### config.mk
export PLATFORM = asap7
export DESIGN_NAME = fetch_unit
export DESIGN_NICKNAME = d
export VERILOG_FILES = /design/src/rtl/fetch_unit.sv
export SDC_FILE = /design/constraint.sdc
export NUM_CORES = 1
export LEC_CHECK = 0
export BUFFER_PORTS_ARGS = -buffer_cell BUFx3_ASAP7_75t_R
export CAP_MARGIN = 30
export CORE_MARGIN = 1.2
export CORE_UTILIZATION = 54
export CORNER = TC
export CTS_BUF_LIST = BUFx8_ASAP7_75t_R
export CTS_CLUSTER_SIZE = 30
export DETAILED_ROUTE_END_ITERATION = 8
export GPL_TIMING_DRIVEN = 0
export HOLD_SLACK_MARGIN = 10.0
export PLACE_DENSITY_LB_ADDON = 0.1
export SLEW_MARGIN = 20
export SYNTH_ARGS = -nofsm -noshare
export SYNTH_HDL_FRONTEND = slang
export SYNTH_SLANG_ARGS = --single-unit
### constraint.sdc
# times in ps, capacitances in fF
create_clock -name clock -period 810 [get_ports clock]
set_input_delay 162 -clock clock [delete_from_list [all_inputs] [get_ports clock]]
set_output_delay 162 -clock clock [all_outputs]
set_load 0.5 [all_outputs]
### src/rtl/fetch_unit.sv
// Instruction-fetch stage of the multicycle MIPS datapath.
// Owns PC and IR. Runs a fixed-latency memory read on request and applies
// control-unit PC loads (branch/jump) while idle.
module fetch_unit #(
    parameter int unsigned         DATA_W      = 32,
    parameter int unsigned         MEM_LATENCY = 2,
    parameter logic [DATA_W-1:0]   RESET_PC    = '0
) (
    input  logic              clock,
    input  logic              reset,
    input  logic              fetch_start,
    input  logic              pc_write,
    input  logic              pc_write_cond,
    input  logic              zero,
    input  logic [1:0]        pc_source,
    input  logic [DATA_W-1:0] alu_result,
    input  logic [DATA_W-1:0] alu_out,
    input  logic [DATA_W-1:0] mem_rdata,
    output logic [DATA_W-1:0] mem_addr,
    output logic              mem_rd,
    output logic              busy,
    output logic              fetch_done,
    output logic [DATA_W-1:0] pc,
    output logic [DATA_W-1:0] pc_plus4,
    output logic [DATA_W-1:0] ir,
    output logic [5:0]        opcode,
    output logic [4:0]        rs,
    output logic [4:0]        rt,
    output logic [4:0]        rd,
    output logic [4:0]        shamt,
    output logic [5:0]        funct,
    output logic [15:0]       imm,
    output logic [1:0]        fsm_state
);

    // Wait counter only needs to reach MEM_LATENCY-2 (max 5 for latency 7).
    localparam int unsigned       CNT_W     = 3;
    localparam logic [CNT_W-1:0]  WAIT_INIT = CNT_W'((MEM_LATENCY >= 2) ? (MEM_LATENCY - 2) : 0);
    localparam logic [DATA_W-1:0] PC_STEP   = DATA_W'(4);

    typedef enum logic [1:0] {
        S_IDLE    = 2'd0,
        S_REQ     = 2'd1,
        S_WAIT    = 2'd2,
        S_CAPTURE = 2'd3
    } state_e;

    state_e             state_q, state_d;
    logic [CNT_W-1:0]   cnt_q, cnt_d;
    logic [DATA_W-1:0]  pc_q, pc_d;
    logic [DATA_W-1:0]  ir_q, ir_d;
    logic               done_q, done_d;

    logic               pc_load_en_c;
    logic [DATA_W-1:0]  pc_load_val_c;
    logic [DATA_W-1:0]  pc_inc_c;
    logic [DATA_W-1:0]  jump_target_c;

    // PC increment wraps modulo 2^DATA_W.
    assign pc_inc_c      = pc_q + PC_STEP;
    assign jump_target_c = {pc_q[DATA_W-1:28], ir_q[25:0], 2'b00};

    // Branch/jump load qualifier; only honoured in IDLE.
    assign pc_load_en_c = (state_q == S_IDLE) && (pc_write || (pc_write_cond && zero));

    // PC load source select; source 11 keeps the current PC.
    always_comb begin
        pc_load_val_c = pc_q;
        unique case (pc_source)
            2'b00:   pc_load_val_c = alu_result;
            2'b01:   pc_load_val_c = alu_out;
            2'b10:   pc_load_val_c = jump_target_c;
            default: pc_load_val_c = pc_q;
        endcase
    end

    // Next-state, PC/IR update and completion pulse.
    always_comb begin
        state_d = state_q;
        cnt_d   = cnt_q;
        pc_d    = pc_q;
        ir_d    = ir_q;
        done_d  = 1'b0;

        unique case (state_q)
            S_IDLE: begin
                if (pc_load_en_c) begin
                    pc_d = pc_load_val_c;
                end
                if (fetch_start) begin
                    state_d = S_REQ;
                end
            end
            S_REQ: begin
                if (MEM_LATENCY <= 1) begin
                    state_d = S_CAPTURE;
                end else begin
                    state_d = S_WAIT;
                    cnt_d   = WAIT_INIT;
                end
            end
            S_WAIT: begin
                if (cnt_q == '0) begin
                    state_d = S_CAPTURE;
                end else begin
                    cnt_d = cnt_q - CNT_W'(1);
                end
            end
            S_CAPTURE: begin
                ir_d    = mem_rdata;
                pc_d    = pc_inc_c;
                done_d  = 1'b1;
                state_d = S_IDLE;
            end
            default: begin
                state_d = S_IDLE;
            end
        endcase
    end

    // State and datapath registers; reset aborts any fetch in flight.
    always_ff @(posedge clock or posedge reset) begin
        if (reset) begin
            state_q <= S_IDLE;
            cnt_q   <= '0;
            pc_q    <= RESET_PC;
            ir_q    <= '0;
            done_q  <= 1'b0;
        end else begin
            state_q <= state_d;
            cnt_q   <= cnt_d;
            pc_q    <= pc_d;
            ir_q    <= ir_d;
            done_q  <= done_d;
        end
    end

    // Status outputs decoded straight from the state register.
    assign mem_rd     = (state_q == S_REQ);
    assign busy       = (state_q != S_IDLE);
    assign mem_addr   = pc_q;
    assign fetch_done = done_q;
    assign fsm_state  = state_q;

    // Architectural state and instruction field decode.
    assign pc       = pc_q;
    assign pc_plus4 = pc_inc_c;
    assign ir       = ir_q;
    assign opcode   = ir_q[31:26];
    assign rs       = ir_q[25:21];
    assign rt       = ir_q[20:16];
    assign rd       = ir_q[15:11];
    assign shamt    = ir_q[10:6];
    assign funct    = ir_q[5:0];
    assign imm      = ir_q[15:0];

endmodule

==> results of run 1 <==
## final cells by class
cell class / instances / area [µm²]
Timing Repair Buffer: 283 / 25.0
Fill cell: 812 / 31.0
Sequential cell: 70 / 26.5
Clock inverter: 5 / 0.292
Inverter: 90 / 3.97
Buffer: 126 / 9.27
Multi-Input combinational cell: 390 / 41.3
Tap cell: 88 / 2.57
Clock buffer: 11 / 1.92
Tie cell: 70 / 3.06
## layout by cell type, fill, tap and decap left out, drive strengths merged, types with 2 or more instances in the layout
cell type	count
AOI22	2
AND2	51
OA21	38
OR5	4
OR2	10
OA22	2
NOR2	7
AO21	28
TIEHI	70
NAND2	32
AOI21	18
AO221	15
DFFASRHQN	70
OA33	13
INV	95
OR4	9
XNOR2	24
OAI21	16
OR3	68
XOR2	2
AND4	4
BUF	420
OA211	41
## worst max-delay path, stage by stage, from the launching register on
cell and delay [ps]:
DFFASRHQNx1 80, OR5x1 71, OR3x1 40, BUFx2 35, OR4x1 53, XNOR2x2 34
BUFx3 16
## flip-flops by register name (all words and copies together), names as in the netlist
name        cells
ir             32
fetch_done      1
cnt_q           3
fsm_state       2
mem_addr       32
## worst paths after layout
path                         startpoint           end  slack, ps
min                        mem_addr[21]  mem_addr[21]         61
max                         mem_addr[3]  pc_plus4[21]        263
min in group asynchronous         reset    fetch_done        125
max reg2reg                 mem_addr[3]  mem_addr[21]        455
min reg2reg                mem_addr[21]  mem_addr[21]         61
max in group asynchronous         reset  mem_addr[27]        599
## kinds of logic after synthesis
logic type | Yosys count
buf+inv | 216
simple gates | 188
compound gates | 176
flops | 70
xor+xnor | 26
other cells | 1
## Yosys cell counts
cell type / n
OA33x2: 13
OAI22x1: 1
AO31x2: 1
NAND2x1: 32
XNOR2x1: 1
AO21x1: 28
DFFASRHQNx1: 70
AND2x2: 51
OR2x2: 10
BUFx6f: 1
OR4x1: 9
OAI21x1: 16
OR5x1: 4
NOR3x1: 1
AOI22x1: 2
AO221x1: 15
NOR2x1: 7
AOI21x1: 18
XNOR2x2: 23
OA22x2: 2
BUFx2: 124
AND4x1: 4
AO22x1: 1
OR3x1: 68
OA211x2: 41
BUFx3: 1
OA21x2: 38
AND3x1: 1
TIEHIx1: 1
NAND3x1: 1
XOR2x2: 2
INVx1: 90
## per-stage QoR
step                power, mW  area (µm²)
floorplan               0.537        84.1
detailed placement      0.786         112
global route            0.900         114
finish                  0.867         114
global placement        0.778         111
CTS                     0.870         114
## metal layers
layer  vias to the layer above  share of wire, %
M2                        3992                30
M3                         762                44
M4                         196                17
M5                           0               9.1
M7                           -                 0
M1                        2874                 -
M6                           0                 0
## power breakdown
part	switching [mW]	leakage [nW]	internal (mW)
Combinational	0.232	79.0	0.342
Sequential	0.0383	12.3	0.170
Clock	0.0373	2.88	0.0474
Total	0.308	94.2	0.559
==> flow_summary.json, run 1 <==
{
  "stdcell_count": 1133,
  "wl_per_cell_um": 2.18,
  "maxCapViolCount": 0,
  "start_kind": "flop",
  "place_congestion": 0.589,
  "gr-usage-m2_pct": 28.1,
  "wirelength_mm": 2.47,
  "drive_above_1_share_pct": 58.0,
  "synth.top_cell.area_share_pct": 32.7,
  "cts_num_sinks": 70,
  "num_rows": 44,
  "chipHeight_um": 14.7,
  "synth-compound-area-share_pct": 25.0,
  "dieArea_um2": 215,
  "ys_ff_latch": 70,
  "hp-class": "flop to flop",
  "viasPerCell": 6.91,
  "cts_resized": 0,
  "synth.cell_area_um2": 81.1,
  "antennaDiodeCount": 0,
  "seq_area_frac_synth_pct": 32.7,
  "slew_headroom_pct": 64.1,
  "whs_ps": 61.2,
  "cp_max_fo": 10,
  "ir_drop_mv": 1.86,
  "synth_cells": 677,
  "coreArea_um2": 145,
  "power.leakage_nw": 94.2,
  "fin_setup_tns_ps": 0,
  "drtIter0Drc": 177,
  "hold_violations": 0,
  "hpwl_mm": 2.07,
  "synthTopCellsByArea": "DFFASRHQNx1 (33%), BUFx2 (11%), OR3x1 (7.3%)",
  "grt.m3_usage_pct": 25.3,
  "grt_busiest_layer": "M2",
  "grt_setup_unrepaired": "no",
  "synth_top_area_cell": "DFFASRHQNx1",
  "start_util_pct": 56.0,
  "fin_crit_sh_pct": 67.5,
  "ys_warn_count": 1,
  "wl_m4_um": 431,
  "holdPathStages": 1,
  "max_freq_mhz": 1830,
  "worstSkewPairLatency_ps": 54,
  "status": "finished clean",
  "fp.dieW_um": 14.7,
  "min_period_ps": 547,
  "crit_type": "flop to output pin",
  "fin_ws_ps": 263,
  "io_pins": 285,
  "m2_length_um": 734,
  "worst_pin_slew_ps": 115,
  "fin_nets": 1144,
  "synth_comb_area_leader": "compound AO/OA/AOI/OAI gates",
  "setup_viol": 0,
  "r2r.worst_path.cells": 6,
  "h-tree-depth": 3,
  "grt_pass1_vias": 7092,
  "groute.usage.overall_pct": 13.7,
  "grt_first_pass_wirelength_mm": 3.69,
  "endpoint_kind": "output pin",
  "cts_inserted_buffers": 9,
  "cts_setup_buffers": 0,
  "dr_total_vias": 7824,
  "grt_max_degree": 37,
  "finalMaxSlewViolations": 0,
  "path_clk_slew_ps": 16,
  "port-buffer-count": 282,
  "crit_arrival_ps": 385,
  "wl_m3_mm": 1.08,
  "clockBufferDepth": 2,
  "cts-root-buf": "BUFx8",
  "preCtsSetupSlack_ps": 323,
  "required_ps": 648,
  "fin_util_pct": 78.6,
  "cts_hold_buffers": 0,
  "tritoncts": "built",
  "antenna_left": 0,
  "dp.cells": 1117,
  "skew_ps": 3.10,
  "powerDensity_mw_per_mm2": 7610,
  "postSynthAreaPerCell_um2": 0.120,
  "synthToLayoutAreaGrowth_pct": 40.5,
  "yosys.area_share.adder_pct": 0,
  "synth_simple_gate_area_share_pct": 20.8,
  "use_m4_pct": 6.97,
  "grt-ovfl-total": 0,
  "drt-pass1-iter-count": 4,
  "drcViolationCount": 0,
  "yosysUniqueCellTypes": 32,
  "synth_xor_xnor_area_share_pct": 5.16
}
No activity file was read; power rests on OpenSTA's default activity.
==> inputs of run 2 (changes only) <==
CORE_UTILIZATION = 51   (was 54)
clock period = 535 ps   (was 810 ps; I/O delays follow)
==> flow_summary.json, run 2 (same netlist as run 1, synthesis figures left out) <==
{
  "status": "finished clean",
  "num_rows": 46,
  "drt-pass1-iter-count": 4,
  "fin_nets": 1145,
  "grt-ovfl-total": 0,
  "clockBufferDepth": 2,
  "cts_inserted_buffers": 9,
  "hp-class": "input pin to asynchronous set/reset pin",
  "cts_num_sinks": 70,
  "start_kind": "flop",
  "cts_setup_buffers": 0,
  "maxCapViolCount": 0,
  "fp.dieW_um": 15.0,
  "groute.usage.overall_pct": 12.8,
  "crit_arrival_ps": 384,
  "drcViolationCount": 0,
  "whs_ps": 48.5,
  "coreArea_um2": 156,
  "h-tree-depth": 3,
  "drtIter0Drc": 198,
  "slowest_stage": "DFFASRHQNx1",
  "fin_setup_tns_ps": 0,
  "fin_crit_sh_pct": 91.8,
  "finalMaxSlewViolations": 0,
  "skew_ps": 3.50,
  "port-buffer-count": 282,
  "dieArea_um2": 225,
  "reg2reg_from": "mem_addr[2]",
  "cts_hold_buffers": 0,
  "dp.cells": 1122,
  "critPathMaxStageDelay_ps": 66,
  "antennaDiodeCount": 0,
  "dr_total_vias": 7714,
  "endpoint": "pc_plus4[23]",
  "hpwl_mm": 2.05,
  "worst_pin_slew_ps": 68.4,
  "path_clk_slew_ps": 15,
  "r2r_slack_ps": 179,
  "cp_max_fo": 10,
  "r2r_end": "mem_addr[21]",
  "max_freq_mhz": 2040,
  "power.leakage_nw": 94.5,
  "grt_setup_unrepaired": "no",
  "layout_commonest_cell": "BUFx3",
  "path_cells": "BUFx6f -> OR5x1 -> OR3x1 -> BUFx2 -> OR4x1 -> XNOR2x2 -> BUFx3",
  "tritoncts": "built",
  "chipHeight_um": 15.0,
  "wl_per_cell_um": 2.13,
  "crit_type": "flop to output pin",
  "hold_violations": 0,
  "stdcell_count": 1138,
  "grt_max_degree": 36,
  "r2r.worst_path.cells": 7,
  "viasPerCell": 6.78,
  "synthToLayoutAreaGrowth_pct": 40.8,
  "required_ps": 428,
  "antenna_left": 0,
  "setup_viol": 0,
  "final_cell_mix": "BUFx3 (283), BUFx2 (124), INVx1 (89), DFFASRHQNx1 (70), TIEHIx1 (70)",
  "grt_first_pass_wirelength_mm": 3.67,
  "ir_drop_mv": 2.85,
  "place_congestion": 0.576,
  "endpoint_kind": "output pin",
  "fin_total_pwr_mw": 1.30,
  "crit_start": "mem_addr[2]",
  "slew_headroom_pct": 78.6,
  "wirelength_mm": 2.43,
  "worstSkewPairLatency_ps": 55,
  "start_util_pct": 52.1,
  "drive_above_1_share_pct": 58.1,
  "io_pins": 285,
  "powerDensity_mw_per_mm2": 11400,
  "n_fill_cell": 935,
  "grt_pass1_vias": 7007,
  "min_period_ps": 491,
  "cts-root-buf": "BUFx8",
  "cts_resized": 0
}
run 2: cell count changes in the layout (fill, tap and decap cells not counted):
cell,previous run,this run
BUFx8,11,9
INVx3,2,4
BUFx16f,1,2
INVx1,90,89
INVx4,0,1
run 2: cell type report:
class | instances | area, µm² | area share, %
multi-input combinational | 390 | 41.3 | 36.2
sequential | 70 | 26.5 | 23.2
timing repair buffer | 284 | 25.3 | 22.2
buffer | 126 | 9.27 | 8.12
inverter | 90 | 3.97 | 3.47
tie | 70 | 3.06 | 2.68
tap | 92 | 2.68 | 2.35
clock buffer | 9 | 1.57 | 1.38
clock inverter | 7 | 0.481 | 0.421
run 2: per-layer routing:
metal | global-route usage [%] | wire [µm] | share of wire [%] | up-vias
M1 | - | - | - | 2877
M2 | 27.0 | 789 | 33 | 3975
M3 | 23.1 | 1040 | 43 | 681
M4 | 5.79 | 362 | 15 | 179
M5 | 7.59 | 229 | 9.4 | 2
M6 | 0 | 0 | 0 | 0
M7 | 0 | 0 | 0 | -
run 2: worst min path at each step:
stage	slack [ps]	endpoint	start
2_1_floorplan	58	mem_addr[23]	mem_addr[23]
3_3_place_gp	60	mem_addr[21]	mem_addr[21]
3_5_place_dp	60	mem_addr[23]	mem_addr[23]
4_1_cts	47	ir[31]	reset
5_1_grt	46	ir[31]	reset
6_report	49	ir[31]	reset
run 2: where the power goes:
part / total [mW] / leakage (nW) / internal, mW / switching, mW
logic: 0.866 / 79.5 / 0.518 / 0.348
registers: 0.314 / 12.3 / 0.257 / 0.0576
clock network: 0.121 / 2.63 / 0.0615 / 0.0596
total: 1.30 / 94.5 / 0.836 / 0.465
run 2: metrics by stage:
step	cell area [µm²]	util, %	worst slack, ps
2_1_floorplan	84.1	-	141
3_3_place_gp	111	71.7	105
3_5_place_dp	112	72.1	103
4_1_cts	114	73.4	43.4
5_1_grt	114	73.4	34.4
6_report	114	73.4	44.0
run 2: critical path: cells and delay by family, from the launching register on:
| family | cells | cell delay (ps) |
|---|---|---|
| XOR/XNOR | 1 | 33 |
| AND/OR/NAND/NOR | 3 | 151 |
| buffers and inverters | 3 | 78 |
| flip-flops | 1 | 66 |
==> inputs of run 3 (changes only) <==
CORE_ASPECT_RATIO = 1.2   (was default)
==> flow_summary.json, run 3 (same netlist as run 1, synthesis figures left out) <==
{
  "fin_ws_ps": 46.1,
  "clockBufferDepth": 2,
  "drive_above_1_share_pct": 58.0,
  "wirelength_mm": 2.44,
  "final_cell_mix": "BUFx3 (283), BUFx2 (124), INVx1 (90), DFFASRHQNx1 (70), TIEHIx1 (70)",
  "max_freq_mhz": 2050,
  "powerDensity_mw_per_mm2": 11500,
  "endpoint_kind": "output pin",
  "synthToLayoutAreaGrowth_pct": 40.9,
  "num_rows": 50,
  "cts_num_sinks": 70,
  "crit_type": "flop to output pin",
  "slew_headroom_pct": 63.1,
  "setup_viol": 0,
  "start_kind": "flop",
  "fin_setup_tns_ps": 0,
  "place_congestion": 0.614,
  "min_period_ps": 489,
  "maxCapViolCount": 0,
  "groute.usage.overall_pct": 12.9,
  "n_fill_cell": 942,
  "tritoncts": "built",
  "worstSkewPairLatency_ps": 53,
  "grt-ovfl-total": 0,
  "viasPerCell": 6.73,
  "coreArea_um2": 155,
  "fp.dieW_um": 13.9,
  "power.leakage_nw": 94.2,
  "cts-root-buf": "BUFx8",
  "io_pins": 285,
  "cts_resized": 0,
  "wl_per_cell_um": 2.13,
  "grt_setup_unrepaired": "no",
  "chipHeight_um": 16.2,
  "path_clk_slew_ps": 15,
  "crit_arrival_ps": 382,
  "drt-pass1-iter-count": 4,
  "cp_max_fo": 10,
  "cts_setup_buffers": 0,
  "worst_pin_slew_ps": 118,
  "fin_nets": 1144,
  "dieArea_um2": 226,
  "skew_ps": 3.04,
  "drtIter0Drc": 116,
  "grt_first_pass_wirelength_mm": 3.66,
  "dr_total_vias": 7702,
  "status": "finished clean",
  "grt_max_degree": 38,
  "fin_util_pct": 74.0,
  "finalMaxSlewViolations": 0,
  "start_util_pct": 52.5,
  "holdPathStages": 1,
  "grt_pass1_vias": 7020,
  "antenna_left": 0,
  "h-tree-depth": 3,
  "r2r.worst_path.cells": 6,
  "cts_hold_buffers": 0,
  "fin_crit_sh_pct": 91.4,
  "preCtsSetupSlack_ps": 105,
  "hp-class": "flop to flop",
  "cts_inserted_buffers": 9,
  "required_ps": 428,
  "layout_commonest_cell": "BUFx3",
  "antennaDiodeCount": 0,
  "port-buffer-count": 282,
  "hpwl_mm": 2.07,
  "ir_drop_mv": 2.52,
  "drcViolationCount": 0,
  "hold_violations": 0
}
run 3: cell count changes in the layout (fill, tap and decap cells not counted):
cell / change
BUFx16f: -1
BUFx8: +2
INVx1: +1
INVx3: -2
INVx4: -1
run 3: through the flow:
step	cell area (µm²)	power (mW)	std cells	hold slack (ps)
floorplan	84.1	0.813	746	57.6
global placement	112	1.18	1128	60.3
detailed placement	112	1.19	1129	61.6
CTS	114	1.32	1145	61.3
global route	114	1.36	1145	62.9
finish	114	1.31	1145	60.8
run 3: layout make-up:
class                   count  area [µm²]  share of cell area (%)
multi-input cells         390        41.3                    36.2
flip-flops and latches     70        26.5                    23.2
repair buffers            283        25.0                    21.9
plain buffers             126        9.27                    8.11
inverters                  90        3.97                    3.47
tie cells                  70        3.06                    2.68
well taps                 100        2.92                    2.55
clock buffers              11        1.92                    1.68
clock inverters             5       0.292                   0.255
run 3: worst paths after layout:
check / from / endpoint / slack [ps]
worst max register to register: mem_addr[3] / mem_addr[23] / 181
worst max-delay path: mem_addr[3] / pc_plus4[23] / 46
worst min-delay path: mem_addr[21] / mem_addr[21] / 61
max in group asynchronous: reset / mem_addr[11] / 377
min in group asynchronous: reset / ir[31] / 68
worst min register to register: mem_addr[21] / mem_addr[21] / 61
run 3: routing by layer:
| layer | share of wire, % | GRT usage (%) | up-vias | wire (µm) |
|---|---|---|---|---|
| M7 | 0 | 0 | - | 0 |
| M6 | 0 | 0 | 0 | 0 |
| M5 | 9.8 | 7.96 | 0 | 240 |
| M4 | 13 | 5.27 | 180 | 322 |
| M3 | 45 | 24.6 | 648 | 1100 |
| M2 | 32 | 26.0 | 4000 | 781 |
| M1 | - | - | 2874 | - |
run 3: critical path, cell delays in order (launching register included):
cell	delay, ps
DFFASRHQNx1	80
OR5x1	71
OR3x1	40
BUFx2	35
OR4x1	51
XNOR2x2	33
BUFx3	16
run 3: power breakdown:
group | internal [mW] | switching, mW
registers | 0.257 | 0.0579
logic | 0.517 | 0.350
clock network | 0.0718 | 0.0562
total | 0.846 | 0.464
